--- src/rtl/uart_tx_arbiter_if.sv ---
// Requester, configuration and APB master signals of uart_tx_arbiter.
// master is the arbiter's view; slave is the view of the sources and the UART register block.
interface uart_tx_arbiter_if #(
  parameter int ADDR_W = 32,
  parameter int DATA_W = 32
);
  logic                req0_valid;
  logic                req1_valid;
  logic [7:0]          req0_data;
  logic [7:0]          req1_data;
  logic                req0_ready;
  logic                req1_ready;
  logic [3:0]          cfg_br;
  logic [7:0]          cfg_clk;
  logic                busy;
  logic                err;
  logic                psel;
  logic                penable;
  logic                pwrite;
  logic [ADDR_W-1:0]   paddr;
  logic [DATA_W-1:0]   pwdata;
  logic [DATA_W/8-1:0] pstrb;
  logic [DATA_W-1:0]   prdata;
  logic                pready;
  logic                pslverr;

  modport master (
    input  req0_valid, req1_valid, req0_data, req1_data, cfg_br, cfg_clk,
    input  prdata, pready, pslverr,
    output req0_ready, req1_ready, busy, err,
    output psel, penable, pwrite, paddr, pwdata, pstrb
  );

  modport slave (
    output req0_valid, req1_valid, req0_data, req1_data, cfg_br, cfg_clk,
    output prdata, pready, pslverr,
    input  req0_ready, req1_ready, busy, err,
    input  psel, penable, pwrite, paddr, pwdata, pstrb
  );
endinterface

--- src/rtl/uart_tx_arbiter.sv ---
// Round-robin arbiter sharing the UART transmitter between two byte sources, driving its APB port.
// Define UART_TX_ARB_TIMEOUT_EN to drop a byte (and pulse err) after TIMEOUT_POLLS busy STAT reads.
module uart_tx_arbiter #(
  parameter int                ADDR_W        = 32,
  parameter int                DATA_W        = 32,
  parameter logic [ADDR_W-1:0] BASE_ADDR     = '0,
  parameter int                TIMEOUT_POLLS = 1024
) (
  input logic               clk,
  input logic               rst,
  uart_tx_arbiter_if.master bus
);
  localparam int STRB_W = DATA_W / 8;

  typedef enum logic [2:0] {
    S_INIT, S_IDLE, S_STAT_RD, S_DATA_WR, S_START_WR, S_CLR_WR
  } state_t;

  typedef enum logic [1:0] {PH_NONE, PH_SETUP, PH_ACCESS} phase_t;

  state_t      state_q, state_d;
  phase_t      phase_q, phase_d;
  logic        lastGrant_q, lastGrant_d;
  logic [7:0]  byte_q, byte_d;
  logic [11:0] cfgHold_q, cfgHold_d;
  logic        err_q, err_d;
  logic        grant0, grant1, xferDone, tbusy, timeoutHit;
  logic [11:0] ctrlCfg;
  logic        unusedApb;

  // lastGrant_q=1 means req1 was served last, so req0 wins the next tie.
  assign grant0   = (state_q == S_IDLE) && bus.req0_valid && (!bus.req1_valid || lastGrant_q);
  assign grant1   = (state_q == S_IDLE) && bus.req1_valid && (!bus.req0_valid || !lastGrant_q);
  assign xferDone = (phase_q == PH_ACCESS) && bus.pready;
  assign tbusy    = bus.prdata[0];
  assign unusedApb = ^{bus.pslverr, bus.prdata[DATA_W-1:1]};

`ifdef UART_TX_ARB_TIMEOUT_EN
  localparam int CNT_W = $clog2(TIMEOUT_POLLS + 1);
  logic [CNT_W-1:0] pollCnt_q;

  assign timeoutHit = (pollCnt_q == CNT_W'(TIMEOUT_POLLS - 1));

  always_ff @(posedge clk or posedge rst) begin
    if (rst) begin
      pollCnt_q <= '0;
    end else if (grant0 || grant1) begin
      pollCnt_q <= '0;
    end else if ((state_q == S_STAT_RD) && xferDone && tbusy) begin
      pollCnt_q <= pollCnt_q + CNT_W'(1);
    end
  end
`else
  localparam int unusedTimeout = TIMEOUT_POLLS;
  assign timeoutHit = 1'b0;
`endif

  always_ff @(posedge clk or posedge rst) begin
    if (rst) begin
      state_q     <= S_INIT;
      phase_q     <= PH_NONE;
      lastGrant_q <= 1'b1;
      byte_q      <= '0;
      cfgHold_q   <= '0;
      err_q       <= 1'b0;
    end else begin
      state_q     <= state_d;
      phase_q     <= phase_d;
      lastGrant_q <= lastGrant_d;
      byte_q      <= byte_d;
      cfgHold_q   <= cfgHold_d;
      err_q       <= err_d;
    end
  end

  always_comb begin
    state_d     = state_q;
    phase_d     = phase_q;
    lastGrant_d = lastGrant_q;
    byte_d      = byte_q;
    cfgHold_d   = cfgHold_q;
    err_d       = 1'b0;
    case (phase_q)
      PH_SETUP: begin
        phase_d   = PH_ACCESS;
        cfgHold_d = {bus.cfg_clk, bus.cfg_br};
      end
      PH_ACCESS: begin
        if (bus.pready) begin
          phase_d = PH_SETUP;
          case (state_q)
            S_STAT_RD: begin
              if (!tbusy) begin
                state_d = S_DATA_WR;
              end else if (timeoutHit) begin
                state_d = S_IDLE;
                phase_d = PH_NONE;
                err_d   = 1'b1;
              end
            end
            S_DATA_WR:  state_d = S_START_WR;
            S_START_WR: state_d = S_CLR_WR;
            default: begin
              state_d = S_IDLE;
              phase_d = PH_NONE;
            end
          endcase
        end
      end
      default: begin
        // INIT leaves reset with no transfer pending; IDLE waits for a grant.
        if (state_q == S_INIT) begin
          phase_d = PH_SETUP;
        end else if (grant0 || grant1) begin
          state_d     = S_STAT_RD;
          phase_d     = PH_SETUP;
          lastGrant_d = grant1;
          byte_d      = grant0 ? bus.req0_data : bus.req1_data;
        end
      end
    endcase
  end

  always_comb begin
    bus.psel    = (phase_q != PH_NONE);
    bus.penable = (phase_q == PH_ACCESS);
    bus.pwrite  = 1'b0;
    bus.paddr   = '0;
    bus.pwdata  = '0;
    bus.pstrb   = '0;
    // CTRL config is live during SETUP and held from it during ACCESS.
    ctrlCfg = (phase_q == PH_SETUP) ? {bus.cfg_clk, bus.cfg_br} : cfgHold_q;
    if (phase_q != PH_NONE) begin
      case (state_q)
        S_STAT_RD: begin
          bus.paddr = BASE_ADDR + ADDR_W'(4);
        end
        S_DATA_WR: begin
          bus.pwrite = 1'b1;
          bus.paddr  = BASE_ADDR + ADDR_W'(8);
          bus.pwdata = DATA_W'({24'h0, byte_q});
          bus.pstrb  = STRB_W'(4'b0001);
        end
        S_START_WR: begin
          bus.pwrite = 1'b1;
          bus.paddr  = BASE_ADDR;
          bus.pwdata = DATA_W'({16'h0, ctrlCfg, 2'b00, 1'b1, 1'b1});
          bus.pstrb  = STRB_W'(4'b0011);
        end
        default: begin
          bus.pwrite = 1'b1;
          bus.paddr  = BASE_ADDR;
          bus.pwdata = DATA_W'({16'h0, ctrlCfg, 2'b00, 1'b0, 1'b1});
          bus.pstrb  = STRB_W'(4'b0011);
        end
      endcase
    end
  end

  assign bus.req0_ready = grant0;
  assign bus.req1_ready = grant1;
  assign bus.busy       = (state_q != S_IDLE);
  assign bus.err        = err_q;
endmodule

--- src/flat_wrapper.sv ---
// flat-port wrapper written by rule: the top's interface ports become plain ports
module uart_tx_arbiter_flat 
#(
  parameter int                ADDR_W        = 32,
  parameter int                DATA_W        = 32,
  parameter logic [ADDR_W-1:0] BASE_ADDR     = '0,
  parameter int                TIMEOUT_POLLS = 1024
)
  (clk, rst, bus_req0_valid, bus_req1_valid, bus_req0_data, bus_req1_data, bus_cfg_br, bus_cfg_clk, bus_prdata, bus_pready, bus_pslverr, bus_req0_ready, bus_req1_ready, bus_busy, bus_err, bus_psel, bus_penable, bus_pwrite, bus_paddr, bus_pwdata, bus_pstrb);
  uart_tx_arbiter_if #(.ADDR_W(ADDR_W), .DATA_W(DATA_W)) bus_i ();
  input logic clk;
  input logic rst;
  input wire logic [$bits(bus_i.req0_valid)-1:0] bus_req0_valid;
  input wire logic [$bits(bus_i.req1_valid)-1:0] bus_req1_valid;
  input wire logic [$bits(bus_i.req0_data)-1:0] bus_req0_data;
  input wire logic [$bits(bus_i.req1_data)-1:0] bus_req1_data;
  input wire logic [$bits(bus_i.cfg_br)-1:0] bus_cfg_br;
  input wire logic [$bits(bus_i.cfg_clk)-1:0] bus_cfg_clk;
  input wire logic [$bits(bus_i.prdata)-1:0] bus_prdata;
  input wire logic [$bits(bus_i.pready)-1:0] bus_pready;
  input wire logic [$bits(bus_i.pslverr)-1:0] bus_pslverr;
  output wire logic [$bits(bus_i.req0_ready)-1:0] bus_req0_ready;
  output wire logic [$bits(bus_i.req1_ready)-1:0] bus_req1_ready;
  output wire logic [$bits(bus_i.busy)-1:0] bus_busy;
  output wire logic [$bits(bus_i.err)-1:0] bus_err;
  output wire logic [$bits(bus_i.psel)-1:0] bus_psel;
  output wire logic [$bits(bus_i.penable)-1:0] bus_penable;
  output wire logic [$bits(bus_i.pwrite)-1:0] bus_pwrite;
  output wire logic [$bits(bus_i.paddr)-1:0] bus_paddr;
  output wire logic [$bits(bus_i.pwdata)-1:0] bus_pwdata;
  output wire logic [$bits(bus_i.pstrb)-1:0] bus_pstrb;
  assign bus_i.req0_valid = bus_req0_valid;
  assign bus_i.req1_valid = bus_req1_valid;
  assign bus_i.req0_data = bus_req0_data;
  assign bus_i.req1_data = bus_req1_data;
  assign bus_i.cfg_br = bus_cfg_br;
  assign bus_i.cfg_clk = bus_cfg_clk;
  assign bus_i.prdata = bus_prdata;
  assign bus_i.pready = bus_pready;
  assign bus_i.pslverr = bus_pslverr;
  assign bus_req0_ready = bus_i.req0_ready;
  assign bus_req1_ready = bus_i.req1_ready;
  assign bus_busy = bus_i.busy;
  assign bus_err = bus_i.err;
  assign bus_psel = bus_i.psel;
  assign bus_penable = bus_i.penable;
  assign bus_pwrite = bus_i.pwrite;
  assign bus_paddr = bus_i.paddr;
  assign bus_pwdata = bus_i.pwdata;
  assign bus_pstrb = bus_i.pstrb;
  uart_tx_arbiter #(.ADDR_W(ADDR_W), .DATA_W(DATA_W), .BASE_ADDR(BASE_ADDR), .TIMEOUT_POLLS(TIMEOUT_POLLS)) u_core (.clk(clk), .rst(rst), .bus(bus_i));
endmodule
--- config.mk ---
export PLATFORM = asap7
export DESIGN_NAME = uart_tx_arbiter_flat
export DESIGN_NICKNAME = d
export VERILOG_FILES = /design/src/rtl/uart_tx_arbiter_if.sv /design/src/rtl/uart_tx_arbiter.sv /design/src/flat_wrapper.sv
export SDC_FILE = /design/constraint.sdc
export NUM_CORES = 1
export LEC_CHECK = 0
export BUFFER_PORTS_ARGS = -buffer_cell BUFx2_ASAP7_75t_R
export CORE_ASPECT_RATIO = 1.4
export CORE_UTILIZATION = 41
export CORNER = WC
export DETAILED_ROUTE_END_ITERATION = 10
export GPL_TIMING_DRIVEN = 0
export PLACE_DENSITY = 0.89
export REMOVE_ABC_BUFFERS = 1
export SKIP_LAST_GASP = 1
export SLEW_MARGIN = 15
export SYNTH_ARGS = -nofsm -noshare
export SYNTH_HDL_FRONTEND = slang
export SYNTH_SLANG_ARGS = --single-unit
--- constraint.sdc ---
# times in ps, capacitances in fF
create_clock -name clk -period 380 [get_ports clk]
set_clock_uncertainty 15 [all_clocks]
set_input_delay 76 -clock clk [delete_from_list [all_inputs] [get_ports clk]]
set_output_delay 76 -clock clk [all_outputs]
set_load 2 [all_outputs]
--- asap7_excerpts/config.mk ---
# Excerpt of asap7/config.mk
# A value set with ?= is a default, which the design's own settings replace.
export DONT_USE_CELLS          = *x1p*_ASAP7* *xp*_ASAP7*
export DONT_USE_CELLS          += SDF* ICG*
export PLACE_DENSITY ?= 0.60
export MIN_ROUTING_LAYER       ?= M2
export MIN_CLK_ROUTING_LAYER   ?= M4
export MAX_ROUTING_LAYER       ?= M7
--- asap7_excerpts/tech.lef ---
# Excerpt of asap7/lef/asap7_tech_1x_201209.lef
LAYER M1
  TYPE ROUTING ;
  DIRECTION VERTICAL ;
  PITCH 0.036 ;
  WIDTH 0.018 ;
END M1
LAYER M2
  TYPE ROUTING ;
  DIRECTION HORIZONTAL ;
  WIDTH 0.018 ;
  PITCH 0.045 0.036 ;
END M2
LAYER M3
  TYPE ROUTING ;
  DIRECTION VERTICAL ;
  PITCH 0.036 ;
  WIDTH 0.018 ;
END M3
LAYER M4
  TYPE ROUTING ;
  DIRECTION HORIZONTAL ;
  PITCH 0.048 ;
  WIDTH 0.024 ;
END M4
LAYER M5
  TYPE ROUTING ;
  DIRECTION VERTICAL ;
  PITCH 0.048 ;
  WIDTH 0.024 ;
END M5
LAYER M6
  TYPE ROUTING ;
  DIRECTION HORIZONTAL ;
  PITCH 0.064 ;
  WIDTH 0.032 ;
END M6
LAYER M7
  TYPE ROUTING ;
  DIRECTION VERTICAL ;
  PITCH 0.064 ;
  WIDTH 0.032 ;
  TYPE ROUTING ;
  DIRECTION VERTICAL ;
END M7
# Excerpt of asap7/lef/asap7sc7p5t_28_R_1x_220121a.lef
SITE asap7sc7p5t
  CLASS CORE ;
  SIZE 0.054 BY 0.270 ;
END asap7sc7p5t
--- asap7_excerpts/setRC.tcl ---
# Excerpt of asap7/setRC.tcl
# Resistance in kohm and capacitance in fF, per um of wire. Final timing uses extracted values instead.
set_layer_rc -layer M2 -resistance 4.62311E-02 -capacitance 1.84542E-01
set_layer_rc -layer M3 -resistance 3.63251E-02 -capacitance 1.53955E-01
set_layer_rc -layer M4 -resistance 2.03083E-02 -capacitance 1.89434E-01
set_layer_rc -layer M5 -resistance 1.93005E-02 -capacitance 1.71593E-01
set_layer_rc -layer M6 -resistance 1.18619E-02 -capacitance 1.76146E-01
set_layer_rc -layer M7 -resistance 1.25311E-02 -capacitance 1.47030E-01
set_wire_rc -signal -resistance 3.23151E-02 -capacitance 1.73323E-01
set_wire_rc -clock -resistance 5.13971E-02 -capacitance 1.44549E-01
--- asap7_excerpts/cells.lib ---
/* An excerpt, not the whole library; the values are those that the flow read. It holds, for a
   selection of cell families, the type with the most instances after synthesis of the first run. It
   also covers part of the worst setup path after synthesis of the first run. Some of that path's
   arcs have their delay table, in full. All files have the units and conditions of the first. Other
   cells, attributes and tables are omitted. */
/* asap7/lib/NLDM/asap7sc7p5t_INVBUF_RVT_SS_nldm_220122.lib.gz */
library (asap7sc7p5t_INVBUF_RVT_SS_nldm_211120) {
  delay_model : table_lookup;
  capacitive_load_unit (1,ff);
  leakage_power_unit : "1pW";
  time_unit : "1ps";
  voltage_unit : "1V";
  nom_temperature : 100;
  nom_voltage : 0.63;
  operating_conditions (PVT_0P63V_100C) {
    process : 1;
    temperature : 100;
    voltage : 0.63;
  }
  lu_table_template (delay_template_7x7_x1) {
    variable_1 : input_net_transition;
    variable_2 : total_output_net_capacitance;
  }
  cell (BUFx2_ASAP7_75t_R) {
    area : 0.0729;
    leakage_power () {
      value : 1885.9;
    }
    pin (Y) {
      direction : output;
      function : "A";
    }
    pin (A) {
      direction : input;
      capacitance : 0.5065;
    }
  }
  cell (BUFx4f_ASAP7_75t_R) {
    area : 0.11664;
    pin (Y) {
      direction : output;
      function : "A";
      timing () {
        related_pin : "A";
        timing_sense : positive_unate;
        timing_type : combinational;
        cell_fall (delay_template_7x7_x1) {
          index_1 ("5, 10, 20, 40, 80, 160, 320");
          index_2 ("2.88, 5.76, 11.52, 23.04, 46.08, 92.16, 184.32");
          values ( \
            "26.1504, 30.6915, 38.5073, 52.9436, 81.122, 137.164, 249.021", \
            "27.8293, 32.3854, 40.1994, 54.6388, 82.803, 138.869, 250.723", \
            "31.4615, 36.0107, 43.8242, 58.2815, 86.4843, 142.525, 254.375", \
            "38.3985, 42.9951, 50.8029, 65.0973, 93.2747, 149.293, 261.172", \
            "48.8847, 53.7715, 61.8424, 76.4233, 104.356, 160.37, 272.261", \
            "62.7543, 67.9813, 76.5821, 91.3971, 119.476, 175.221, 286.27", \
            "80.4485, 86.4202, 95.6443, 110.902, 139.19, 195.069, 306.917" \
          );
        }
      }
    }
    pin (A) {
      direction : input;
      capacitance : 0.948612;
    }
  }
}
/* asap7/lib/NLDM/asap7sc7p5t_OA_RVT_SS_nldm_211120.lib.gz */
library (asap7sc7p5t_OA_RVT_SS_nldm_211120) {
  cell (OA21x2_ASAP7_75t_R) {
    area : 0.10206;
    leakage_power () {
      value : 2495.68;
    }
    pin (Y) {
      direction : output;
      function : "(A1 * B) + (A2 * B)";
    }
    pin (A1) {
      direction : input;
      capacitance : 0.513005;
    }
    pin (A2) {
      direction : input;
      capacitance : 0.542924;
    }
    pin (B) {
      direction : input;
      capacitance : 0.531608;
    }
  }
}
/* asap7/lib/NLDM/asap7sc7p5t_SEQ_RVT_SS_nldm_220123.lib */
library (asap7sc7p5t_SEQ_RVT_SS_nldm_220123) {
  lu_table_template (delay_template_7x7) {
    variable_1 : input_net_transition;
    variable_2 : total_output_net_capacitance;
  }
  cell (DFFASRHQNx1_ASAP7_75t_R) {
    area : 0.37908;
    leakage_power () {
      value : 4004.39;
    }
    pin (QN) {
      direction : output;
      function : "IQN";
      timing () {
        related_pin : "CLK";
        timing_sense : non_unate;
        timing_type : rising_edge;
        cell_rise (delay_template_7x7) {
          index_1 ("5, 10, 20, 40, 80, 160, 320");
          index_2 ("0.72, 1.44, 2.88, 5.76, 11.52, 23.04, 46.08");
          values ( \
            "75.4111, 83.5419, 97.0244, 119.339, 158.132, 232.379, 380.235", \
            "77.2531, 85.3986, 98.8772, 121.191, 159.987, 234.236, 382.081", \
            "80.9714, 89.1247, 102.605, 124.919, 163.711, 237.961, 385.814", \
            "87.9139, 96.0466, 109.524, 131.846, 170.7, 245.036, 392.446", \
            "98.813, 106.946, 120.426, 142.748, 181.592, 255.913, 403.476", \
            "114.235, 122.371, 135.837, 158.144, 196.988, 271.286, 418.959", \
            "135.732, 143.872, 157.338, 179.663, 218.5, 292.651, 440.443" \
          );
        }
      }
    }
    pin (CLK) {
      direction : input;
      capacitance : 0.433982;
    }
    pin (D) {
      direction : input;
      capacitance : 0.527811;
    }
    pin (RESETN) {
      direction : input;
      capacitance : 0.704025;
    }
    pin (SETN) {
      direction : input;
      capacitance : 1.02641;
    }
    ff (IQN,IQNN) {
      clear : "!SETN";
      clocked_on : "CLK";
      next_state : "!D";
      preset : "!RESETN";
    }
  }
}
/* asap7/lib/NLDM/asap7sc7p5t_SIMPLE_RVT_SS_nldm_211120.lib.gz */
library (asap7sc7p5t_SIMPLE_RVT_SS_nldm_211120) {
  lu_table_template (delay_template_7x7_x1) {
    variable_1 : input_net_transition;
    variable_2 : total_output_net_capacitance;
  }
  cell (NAND2x1_ASAP7_75t_R) {
    area : 0.08748;
    pin (Y) {
      direction : output;
      function : "(!A) + (!B)";
      timing () {
        related_pin : "B";
        timing_sense : negative_unate;
        timing_type : combinational;
        cell_fall (delay_template_7x7_x1) {
          index_1 ("5, 10, 20, 40, 80, 160, 320");
          index_2 ("0.72, 1.44, 2.88, 5.76, 11.52, 23.04, 46.08");
          values ( \
            "9.04854, 12.295, 18.7377, 31.3295, 56.5121, 106.926, 207.685", \
            "10.6959, 13.9157, 20.2713, 32.9274, 58.1465, 108.504, 209.284", \
            "13.6523, 17.3212, 23.6727, 36.3268, 61.5266, 111.892, 212.49", \
            "17.6222, 22.6604, 30.5918, 43.5317, 68.4885, 118.522, 219.377", \
            "22.5577, 29.4689, 40.4363, 56.6554, 82.4762, 132.469, 232.882", \
            "28.3729, 38.0318, 53.0942, 75.6394, 108.877, 159.779, 261.03", \
            "34.65, 47.8183, 68.7592, 99.8869, 144.873, 213.552, 318.866" \
          );
        }
      }
    }
    pin (A) {
      direction : input;
      capacitance : 0.924899;
    }
    pin (B) {
      direction : input;
      capacitance : 0.924444;
    }
  }
}
* Use of the excerpt's cells after synthesis of the first run
** Instances and area
- BUFx2 :: count 58, area 4.228 um^2
- OA21x2 :: count 29, area 2.960 um^2
- DFFASRHQNx1 :: count 26, area 9.856 um^2
- NAND2x1 :: count 15, area 1.312 um^2
- BUFx4f :: count 1, area 0.117 um^2
- other types (27) :: count 114, area 10.454 um^2
- all cells :: count 243, area 28.927 um^2

* Worst setup path after synthesis of the first run, arc by arc
OpenSTA, ideal clock, no wires.
** Start of the path
- Path kind :: reg2out
- Launch clock arrival :: 0.0 ps
** Arcs
- DFFASRHQNx1 :: timing arc CLK to QN, edges rise to rise, input transition 0.0 ps, load 3.16 fF, arc delay 97.4 ps
- BUFx3 :: timing arc A to Y, edges rise to rise, input transition 66.0 ps, load 6.19 fF, arc delay 51.7 ps
- INVx2 :: timing arc A to Y, edges rise to fall, input transition 36.6 ps, load 1.38 fF, arc delay 16.1 ps
- BUFx4f :: timing arc A to Y, edges fall to fall, input transition 16.0 ps, load 5.83 fF, arc delay 34.6 ps
- NAND2x1 :: timing arc A to Y, edges fall to rise, input transition 21.8 ps, load 2.96 fF, arc delay 35.8 ps
- NAND2x1 :: timing arc B to Y, edges rise to fall, input transition 63.3 ps, load 0.89 fF, arc delay 21.9 ps
- OA211x2 :: timing arc B to Y, edges fall to fall, input transition 24.9 ps, load 0.59 fF, arc delay 55.6 ps
- BUFx3 :: timing arc A to Y, edges fall to fall, input transition 20.1 ps, load 2.00 fF, arc delay 31.5 ps
** End of the path
- Data arrival time :: 344.6 ps
- Required time :: 289.0 ps
- Setup slack :: -55.6 ps

==> summary.log, run 1 <==
INFO  clock_network  path_clk_slew=67ps
INFO  place          placement.setup.worst_slack=-161ps
INFO  sta            maxClockFrequency=1960MHz
INFO  synth          synth-seq-cells=26
INFO  route          drtIter0Drc=49
INFO  setup_path     slowest_delay=137ps
INFO  setup_path     critPathRequiredTime=289ps
INFO  setup_path     worstPathArrival=420ps
INFO  clock_network  clockRootBuffer=BUFx2_ASAP7_75t_R
INFO  power_and_ir_drop total_leakage_power=405nW
INFO  clock_network  tritoncts=done
INFO  setup_path     timing.critical_path.cells=BUFx3 > AND2x6 > OA21x2 > AO32x1 > BUFx3
INFO  synth          synth.yosys.warnings=1
INFO  setup_path     crit_path_end_kind=output port
INFO  floorplanning  chipHeight=11.9microns
INFO  floorplanning  num_io_pins=141
INFO  synth          post_synthesis_async_set_or_reset_flop_share=100%
INFO  setup_path     r2r-start=u_core.phase_q[1]
INFO  outcome        run_status=finished, violations left
INFO  synth          synth.avg_cell_area=0.119squm
INFO  route          drc=0
INFO  sta            final.setup.worst_slack=-131ps
INFO  setup_path     r2r-end=u_core.byte_q[7]
INFO  place          dpl.hpwl=484microns
INFO  setup_path     worst-setup-path-type=reg2out
INFO  setup_path     path_depth=5
INFO  route          drt-total-wl=683microns
INFO  floorplanning  die_width=9.10microns
INFO  sta            period_needed=511ps
INFO  global_routing vias_in_the_first_global_route=2,323
INFO  floorplanning  core=68.2squm
INFO  setup_path     timing.critical_path.fanout_max=7
INFO  floorplanning  die_area=109squm
INFO  layout         final_common_cell=BUFx2_ASAP7_75t_R
INFO  route          vias_per_cell=5.60
INFO  clock_network  ctsHtreeMaxLevel=1
INFO  synth          synth_cells=243
INFO  clock_network  clockBufferDepth=2
INFO  floorplanning  initial_utilization=42.4%
INFO  synth          postSynth.topFlopCell=DFFASRHQNx1_ASAP7_75t_R
INFO  synth          yosys.cell_types.count=32
INFO  global_routing wire_length_of_the_first_global_routing_pass=1.04mm
INFO  setup_path     timing.reg2reg.setup_slack=-76ps
INFO  outcome        violations=setup timing
INFO  layout         finish.cell_count_without_fillers=426
INFO  clock_network  clkLatencyLatePin=77ps
INFO  floorplanning  num_rows=36
INFO  sta            unrepaired_setup_endpoints_after_global_routing=true
INFO  setup_path     critical_path.startpoint_type=flop
INFO  sta            hold_viol=0
INFO  place          gp_congestion=0.538
INFO  setup_path     critPathBufInv=2
INFO  setup_path     r2r_cells=6
INFO  flow_run       maxCapViolations=0
INFO  setup_path     cpMostUsedCell=BUFx3_ASAP7_75t_R
INFO  place          placedCellCount=379
INFO  layout         drive_above_1_share=47.2%
INFO  route          drt.antenna.violating_nets=0
INFO  sta            setup_violations=39
INFO  global_routing grt_usage=7.68%
INFO  route          drt_first_pass_iters=2
INFO  global_routing grt.overflow.total=0
INFO  place          portbufs=59
INFO  clock_network  cts_inserted_buffers=3
INFO  layout         mostFrequentLayoutCells=BUFx2_ASAP7_75t_R, TIELOx1_ASAP7_75t_R, OA21x2_ASAP7_75t_R
INFO  synth          synth-seq-area-share=34.1%
INFO  power_and_ir_drop irDropWorstVdd=0.00326V
INFO  synth          synth_area=28.9squm
INFO  setup_path     worst_path_max_delay_cell=DFFASRHQNx1_ASAP7_75t_R
INFO  layout         finish.net_count=422
INFO  clock_network  cts.sink_count=26
INFO  setup_path     worst_path_dominant_cell_family=flip-flops
INFO  sta            final_min_period_over_clock_period=134%
INFO  power_and_ir_drop p_per_area=15,600nW/um^2
INFO  setup_path     critical_path.startpoint=u_core.phase_q[1]
INFO  setup_path     crit_path_end=bus_pwdata[7]
INFO  sta            max-slew-margin-rel=71.5%
INFO  sta            timing.final.max_slew_violations=0
INFO  layout         antenna_cells_inserted=0
INFO  route          wl_per_cell=1.60microns
INFO  sta            worst_slew_pin_slew=91.2ps
INFO  layout         fillers=348
INFO  route          dr_total_vias=2,387
INFO  global_routing maximum_number_of_pins_on_one_net_before_global_route_repair=15
INFO  layout         syn2layout_area_growth=34.6%
INFO  min_path       min-delay-path-class=in2reg
per-layer routing:
layer	track usage, %	vias up	routed length (microns)
M1	-	909	-
M2	13.0	1205	181
M3	16.7	229	339
M4	4.52	44	115
M5	3.25	0	46
M6	0	0	0
M7	0	-	0
through the flow:
step                power [mW]  utilization, %  hold slack (ps)  area, sq um  setup TNS [ps]
CTS                      0.579            55.5             8.71         37.9           -3144
detailed placement       0.454            48.7             87.7         33.2           -4144
finish                   0.608            57.1             7.71         38.9           -3476
global placement         0.448            48.5             85.1         33.1           -3927
floorplan                0.378               -             75.8         26.7           -1747
global route             0.629            57.1          -0.0907         38.9           -3944
cells by family (layout without fill, tap and decap cells):
group                     Yosys count  after routing  share of synthesized area [%]
buffers and inverters              90            126                           22.1
and+or+nand+nor                    75             77                           24.0
AOI/OAI and AO/OA                  49             49                           19.0
DFF                                26             26                           34.1
other                               2             75                          0.302
xor gates and xnor gates            1              1                          0.554
where the power goes:
part | internal (mW) | switching, mW | leakage (nW)
combinational | 0.243 | 0.205 | 338
clock | 0.00643 | 0.0182 | 2.83
sequential | 0.112 | 0.0227 | 64.4
total | 0.362 | 0.245 | 405
final cells by class:
cell class | count | area, sq um | share of cell area (%)
tie cells | 75 | 3.28 | 8.43
clock buffers | 3 | 0.219 | 0.562
inverters | 21 | 1.02 | 2.62
multi-input cells | 127 | 13.3 | 34.2
flip-flops and latches | 26 | 9.86 | 25.3
repair buffers | 102 | 9.14 | 23.5
well taps | 72 | 2.10 | 5.39
Yosys cell counts (all sizes together), types with 3 or more instances:
master      n  area, sq um
BUF        69         5.45
OA21       29         2.96
DFFASRHQN  26         9.86
INV        21        0.948
NAND2      16         1.46
NOR2       11        0.962
AND3       10        0.875
OR3         9        0.787
AND2        8        0.700
OR5         8        0.933
OR2         7        0.612
AO21        5        0.437
AO32        4        0.467
AND4        3        0.306
OR4         3        0.306
what timing repair did:
item                                    CTS  global route
hold buffers                              1             0
cloned                                    2             0
hold endpoints to repair                 12             0
resized for setup                        49            15
pin swaps                                14            11
endpoints found under the setup margin   52            40
setup buffers                            33             9
flip-flops by register name, indices dropped and copies added (netlist names):
| register | cells |
|---|---|
| u_core.cfgHold_q | 12 |
| u_core.state_q | 3 |
| u_core.lastGrant_q | 1 |
| u_core.byte_q | 8 |
| u_core.phase_q | 2 |
worst min-delay path by stage:
| stage | startpoint | to | slack [ps] | cells past startpoint |
|---|---|---|---|---|
| floorplan | bus_cfg_clk[5] | u_core.cfgHold_q[9] | 76 | 1 |
| global placement | u_core.cfgHold_q[9] | u_core.cfgHold_q[9] | 85 | 2 |
| detailed placement | u_core.cfgHold_q[9] | u_core.cfgHold_q[9] | 88 | 2 |
| CTS | bus_cfg_clk[5] | u_core.cfgHold_q[9] | 9 | 2 |
| global route | bus_cfg_clk[5] | u_core.cfgHold_q[9] | -0.09 | 2 |
| finish | bus_cfg_clk[5] | u_core.cfgHold_q[9] | 8 | 2 |
No activity file was read; power rests on OpenSTA's default activity.
==> run 2: changes to the inputs <==
- CORE_UTILIZATION: 41 -> 42
- CTS_BUF_LIST: not set -> BUFx4_ASAP7_75t_R BUFx8_ASAP7_75t_R
- PLACE_DENSITY: 0.89 -> 0.91
==> run 2 against run 1 <==
Compared with the run above:
- the flow still finishes with violations (setup timing)
- utilization rose by 2.4 points
- die area is 1.9% lower
- register-to-register slack got worse by 32 ps
- sequential power about the same
==> summary.log, run 2 (synthesis results as in run 1) <==
INFO  outcome        run_status=finished, violations left [unchanged]
INFO  outcome        violations=setup timing [unchanged]
INFO  route          drt.antenna.violating_nets=0 [unchanged]
INFO  layout         fillers=320 [was 348]
INFO  setup_path     worst-setup-path-type=reg2out [unchanged]
INFO  clock_network  cts.sink_count=26 [unchanged]
INFO  route          dr_total_vias=2,420 [was 2,387]
INFO  layout         syn2layout_area_growth=39.1% [was 34.6%]
INFO  layout         fin_util=59.4% [was 57.1%]
INFO  clock_network  path_clk_slew=42ps [was 67 ps]
INFO  sta            setup_violations=40 [was 39]
INFO  setup_path     timing.critical_path.fanout_max=6 [was 7]
INFO  global_routing maximum_number_of_pins_on_one_net_before_global_route_repair=16 [was 15]
INFO  sta            hold_viol=0 [unchanged]
INFO  route          drc=0 [unchanged]
INFO  layout         finish.cell_count_without_fillers=432 [was 426]
INFO  layout         ff_latch_area=9.86squm [unchanged]
INFO  floorplanning  chipHeight=11.8microns [was 11.9 microns]
INFO  clock_network  clockRootBuffer=BUFx4_ASAP7_75t_R [was BUFx2_ASAP7_75t_R]
INFO  layout         multi_input_area=13.4squm [was 13.3 sq um]
INFO  flow_run       maxCapViolations=0 [unchanged]
INFO  floorplanning  initial_utilization=42.7% [was 42.4%]
INFO  route          drtIter0Drc=58 [was 49]
INFO  place          placedCellCount=379 [unchanged]
INFO  sta            final_min_period_over_clock_period=130% [was 134%]
INFO  floorplanning  num_rows=36 [unchanged]
INFO  power_and_ir_drop irDropWorstVdd=0.00397V [was 0.00326 V]
INFO  route          wl_per_cell=1.63microns [was 1.60 microns]
INFO  layout         final_common_cell=BUFx2_ASAP7_75t_R [unchanged]
INFO  place          dpl.hpwl=481microns [was 484 microns]
INFO  floorplanning  die_width=9.01microns [was 9.10 microns]
INFO  layout         top_register=u_core.cfgHold_q [unchanged]
INFO  route          drt_first_pass_iters=2 [unchanged]
INFO  layout         largest_register_ffs=12 [unchanged]
INFO  sta            maxClockFrequency=2030MHz [was 1960 MHz]
INFO  setup_path     critPathRequiredTime=289ps [about the same]
INFO  setup_path     worstPathArrival=402ps [was 420 ps]
INFO  route          drt-total-wl=704microns [was 683 microns]
INFO  clock_network  clockBufferDepth=2 [unchanged]
INFO  global_routing wire_length_of_the_first_global_routing_pass=1.06mm [was 1.04 mm]
INFO  sta            final.setup.worst_slack=-113ps [was -131 ps]
INFO  setup_path     critical_path.startpoint_type=flop [unchanged]
INFO  min_path       min-delay-path-class=in2reg [unchanged]
INFO  place          placement.setup.worst_slack=-163ps [was -161 ps]
INFO  floorplanning  num_io_pins=141 [unchanged]
INFO  global_routing vias_in_the_first_global_route=2,337 [was 2,323]
INFO  layout         mostFrequentLayoutCells=BUFx2_ASAP7_75t_R, TIELOx1_ASAP7_75t_R, OA21x2_ASAP7_75t_R [unchanged]
INFO  power_and_ir_drop report.power.total=0.651mW [was 0.608 mW]
INFO  power_and_ir_drop total_leakage_power=445nW [was 405 nW]
INFO  sta            period_needed=493ps [was 511 ps]
INFO  layout         antenna_cells_inserted=0 [unchanged]
INFO  floorplanning  die_area=107squm [was 109 sq um]
INFO  place          placed_area=33.3squm [was 33.2 sq um]
INFO  global_routing grt_usage=7.85% [was 7.68%]
INFO  place          gp_congestion=0.543 [was 0.538]
INFO  layout         drive_above_1_share=48.6% [was 47.2%]
INFO  setup_path     crit_path_end_kind=output port [unchanged]
INFO  layout         final_area=40.2squm [was 38.9 sq um]
INFO  global_routing grt.overflow.total=0 [unchanged]
INFO  floorplanning  core=67.7squm [was 68.2 sq um]
INFO  layout         layout_top_registers=u_core.cfgHold_q: 12 flops, u_core.byte_q: 8 flops, u_core.state_q: 3 flops [unchanged]
INFO  place          portbufs=59 [unchanged]
INFO  sta            max-slew-margin-rel=71.8% [was 71.5%]
INFO  route          vias_per_cell=5.60 [about the same]
INFO  layout         finish.net_count=427 [was 422]
INFO  clock_network  cts_inserted_buffers=3 [unchanged]
INFO  power_and_ir_drop p_per_area=16,200nW/um^2 [was 15,600 nW/um^2]
INFO  sta            unrepaired_setup_endpoints_after_global_routing=true [unchanged]
INFO  sta            worst_slew_pin_slew=90.3ps [was 91.2 ps]
INFO  clock_network  tritoncts=done [unchanged]
INFO  clock_network  clkLatencyLatePin=79ps [was 77 ps]
INFO  sta            timing.final.max_slew_violations=0 [unchanged]
INFO  clock_network  ctsHtreeMaxLevel=1 [unchanged]
## run 2: cell types whose count changed in the layout (fill, tap and decap cells not counted), sizes merged
cell  delta
BUF      +5
AND2     +1
## run 2: layer usage
metal | track usage, % | wire length, microns | up-vias
M1 | - | - | 922
M2 | 14.5 | 203 | 1232
M3 | 17.3 | 359 | 223
M4 | 3.81 | 102 | 43
M5 | 2.74 | 39 | 0
M6 | 0 | 0 | 0
M7 | 0 | 0 | -
## run 2: area by class of cell
class | instances | area share (%)
Sequential cell | 26 | 24.5
Multi-Input combinational cell | 128 | 33.3
Timing Repair Buffer | 106 | 25.0
Clock buffer | 4 | 1.20
Tap cell | 72 | 5.22
Tie cell | 75 | 8.15
Inverter | 21 | 2.61
## run 2: worst paths after layout
path,endpoint,slack (ps),from,cells past startpoint
max,bus_pwdata[6],-113,u_core.phase_q[0],5
min in group asynchronous,u_core.phase_q[0],19,rst,3
max in group asynchronous,u_core.lastGrant_q,227,rst,4
min reg2reg,u_core.cfgHold_q[9],85,u_core.cfgHold_q[9],2
min,u_core.cfgHold_q[9],12,bus_cfg_clk[5],2
max reg2reg,u_core.byte_q[0],-108,u_core.phase_q[0],8
## run 2: what timing repair did
| item | CTS | global route |
|---|---|---|
| hold buffers | 1 | 0 |
| hold endpoints to repair | 11 | 0 |
| setup buffers | 35 | 10 |
| cloned | 5 | 0 |
| resized for setup | 64 | 29 |
| setup endpoints to repair | 52 | 40 |
| pin swaps | 23 | 14 |
## run 2: report_power, final
part	internal [mW]	switching, mW	total [mW]
combinational	0.267	0.211	0.478
sequential	0.113	0.0230	0.136
clock	0.0181	0.0185	0.0367
## run 2: stage by stage
stage | hold WS, ps | setup TNS (ps)
5_1_grt | 11.3 | -3805
4_1_cts | 12.6 | -3177
3_3_place_gp | 85.1 | -3903
3_5_place_dp | 85.4 | -4242
6_report | 12.1 | -3481
2_1_floorplan | 75.8 | -1747
## run 2: worst max-delay path: stages (launching register included)
cell                     delay [ps]
DFFASRHQNx1_ASAP7_75t_R         124
BUFx6f_ASAP7_75t_R               47
OR3x1_ASAP7_75t_R                43
OA21x2_ASAP7_75t_R               29
AO32x1_ASAP7_75t_R               47
BUFx3_ASAP7_75t_R                32
==> run 3: changes to the inputs <==
- PLACE_DENSITY: 0.91 -> 0.81
==> run 3 against run 2 <==
Compared with the run above:
- the run still ends with setup timing unresolved
- total power decreased by 2.7%
- clock-buffer cell count decreased by 1
- fmax decreased by 0.58%
- critical endpoint is now bus_pwdata[5]
- highest routed layer unchanged
==> summary.log, run 3 (synthesis results as in run 1) <==
INFO  outcome        run_status=finished, violations left [unchanged]
INFO  outcome        violations=setup timing [unchanged]
INFO  clock_network  clockBufferDepth=2 [unchanged]
INFO  floorplanning  die_width=9.01microns [unchanged]
INFO  layout         fillers=356 [was 320]
INFO  layout         mostFrequentLayoutCells=BUFx2_ASAP7_75t_R, TIELOx1_ASAP7_75t_R, OA21x2_ASAP7_75t_R [unchanged]
INFO  sta            timing.final.max_slew_violations=0 [unchanged]
INFO  layout         syn2layout_area_growth=37.5% [was 39.1%]
INFO  place          placedCellCount=379 [unchanged]
INFO  clock_network  cts.sink_count=26 [unchanged]
INFO  route          drc=0 [unchanged]
INFO  sta            worst_slew_pin_slew=93.9ps [was 90.3 ps]
INFO  place          placed_area=33.3squm [unchanged]
INFO  layout         antenna_cells_inserted=0 [unchanged]
INFO  layout         ff_latch_area=9.86squm [unchanged]
INFO  sta            hold_viol=0 [unchanged]
INFO  clock_network  clkLatencyLatePin=79ps [about the same]
INFO  route          dr_total_vias=2,365 [was 2,420]
INFO  sta            setup_violations=40 [unchanged]
INFO  power_and_ir_drop irDropWorstVdd=0.00379V [was 0.00397 V]
INFO  layout         finish.net_count=422 [was 427]
INFO  place          dpl.hpwl=474microns [was 481 microns]
INFO  sta            maxClockFrequency=2010MHz [was 2030 MHz]
INFO  floorplanning  chipHeight=11.8microns [unchanged]
INFO  route          wl_m4=95microns [was 102 microns]
INFO  layout         largest_register_ffs=12 [unchanged]
INFO  clock_network  ctsHtreeMaxLevel=1 [unchanged]
INFO  route          drt.antenna.violating_nets=0 [unchanged]
INFO  setup_path     critPathRequiredTime=289ps [about the same]
INFO  layout         finish.cell_count_without_fillers=427 [was 432]
INFO  clock_network  clockRootBuffer=BUFx4_ASAP7_75t_R [unchanged]
INFO  clock_network  cts_inserted_buffers=3 [unchanged]
INFO  setup_path     worstPathArrival=405ps [was 402 ps]
INFO  flow_run       maxCapViolations=0 [unchanged]
INFO  clock_network  tritoncts=done [unchanged]
INFO  global_routing grt.overflow.total=0 [unchanged]
INFO  floorplanning  core=67.7squm [unchanged]
INFO  route          wl_per_cell=1.57microns [was 1.63 microns]
INFO  place          placement.setup.worst_slack=-162ps [was -163 ps]
INFO  min_path       min-delay-path-class=in2reg [unchanged]
INFO  place          portbufs=59 [unchanged]
INFO  route          wl_m3=345microns [was 359 microns]
INFO  global_routing wire_length_of_the_first_global_routing_pass=1.03mm [was 1.06 mm]
INFO  sta            max-slew-margin-rel=70.7% [was 71.8%]
INFO  setup_path     worst-setup-path-type=reg2out [unchanged]
INFO  layout         layout_top_registers=u_core.cfgHold_q: 12 flops, u_core.byte_q: 8 flops, u_core.state_q: 3 flops [unchanged]
INFO  layout         drive_above_1_share=47.9% [was 48.6%]
INFO  route          drt_first_pass_iters=3 [was 2]
INFO  place          gp_congestion=0.534 [was 0.543]
INFO  layout         final_common_cell=BUFx2_ASAP7_75t_R [unchanged]
INFO  floorplanning  initial_utilization=42.7% [unchanged]
INFO  floorplanning  num_io_pins=141 [unchanged]
INFO  layout         final_area=39.8squm [was 40.2 sq um]
INFO  sta            period_needed=496ps [was 493 ps]
INFO  clock_network  path_clk_slew=42ps [about the same]
INFO  layout         multi_input_area=13.4squm [unchanged]
INFO  route          drt-total-wl=669microns [was 704 microns]
INFO  power_and_ir_drop total_leakage_power=427nW [was 445 nW]
INFO  power_and_ir_drop p_per_area=15,900nW/um^2 [was 16,200 nW/um^2]
INFO  route          highest_layer=M5 [unchanged]
INFO  floorplanning  num_rows=36 [unchanged]
INFO  floorplanning  die_area=107squm [unchanged]
INFO  sta            final.setup.worst_slack=-116ps [was -113 ps]
INFO  route          drtIter0Drc=34 [was 58]
INFO  global_routing vias_in_the_first_global_route=2,316 [was 2,337]
INFO  global_routing maximum_number_of_pins_on_one_net_before_global_route_repair=16 [unchanged]
INFO  route          routedLengthm2=186microns [was 203 microns]
INFO  setup_path     timing.critical_path.fanout_max=7 [was 6]
INFO  global_routing grt_usage=7.64% [was 7.85%]
INFO  setup_path     critical_path.startpoint_type=flop [unchanged]
INFO  power_and_ir_drop report.power.total=0.633mW [was 0.651 mW]
INFO  layout         top_register=u_core.cfgHold_q [unchanged]
INFO  sta            final_min_period_over_clock_period=131% [was 130%]
INFO  sta            unrepaired_setup_endpoints_after_global_routing=true [unchanged]
INFO  setup_path     crit_path_end_kind=output port [unchanged]
INFO  route          vias_per_cell=5.54 [was 5.60]
## run 3: changes by cell type in the layout (fill, tap and decap cells not counted), moves of 2 or more
cell and change:
BUFx3_ASAP7_75t_R -3, BUFx4f_ASAP7_75t_R +2, BUFx6f_ASAP7_75t_R -4, NOR2x1_ASAP7_75t_R -2, NOR2x2_ASAP7_75t_R +2
## run 3: stage by stage
step / hold slack [ps] / setup TNS, ps / utilization, %
5_1_grt: 13.6 / -4058 / 58.7
3_3_place_gp: 85.0 / -4058 / 48.8
3_5_place_dp: 85.6 / -4262 / 49.2
2_1_floorplan: 75.8 / -1747 / -
6_report: 13.5 / -3715 / 58.7
4_1_cts: 12.6 / -3239 / 57.0
## run 3: final cells by class
type,count,share of cell area [%]
flip-flops and latches,26,24.8
inverters,21,2.60
repair buffers,102,24.4
well taps,72,5.28
clock buffers,3,0.770
clock inverters,1,0.183
multi-input cells,127,33.7
tie cells,75,8.25
## run 3: repair_timing
item | 4_1_cts | 5_1_grt
cloned | 3 | 0
endpoints found under the setup margin | 52 | 40
setup buffers | 34 | 8
pin swaps | 25 | 9
hold buffers | 1 | 0
resized for setup | 59 | 23
hold endpoints to repair | 11 | 0
## run 3: metal layers
layer	track usage, %	vias up
M4	4.17	48
M5	3.18	0
M6	0	0
M7	0	-
M2	13.1	1221
M3	16.8	186
M1	-	910
## run 3: final timing paths
check	start	end	slack (ps)	depth (start not counted)
max in group asynchronous	rst	u_core.lastGrant_q	230	4
worst max register to register	u_core.phase_q[0]	u_core.byte_q[2]	-107	8
min in group asynchronous	rst	u_core.cfgHold_q[6]	17	3
worst max-delay path	u_core.phase_q[0]	bus_pwdata[5]	-116	5
worst min register to register	u_core.cfgHold_q[9]	u_core.cfgHold_q[9]	87	2
worst min-delay path	bus_cfg_clk[5]	u_core.cfgHold_q[9]	13	2
## run 3: power breakdown
| group | internal (mW) | switching, mW | total [mW] |
|---|---|---|---|
| clock | 0.0121 | 0.0195 | 0.0317 |
| combinational | 0.258 | 0.205 | 0.463 |
| sequential | 0.113 | 0.0253 | 0.138 |
| total | 0.382 | 0.250 | 0.633 |
## run 3: worst max-delay path, stage by stage, from the launching register on
cell and delay (ps):
DFFASRHQNx1_ASAP7_75t_R 122, BUFx6f_ASAP7_75t_R 48, OR3x1_ASAP7_75t_R 46, OA21x2_ASAP7_75t_R 31
AO32x1_ASAP7_75t_R 45, BUFx3_ASAP7_75t_R 31
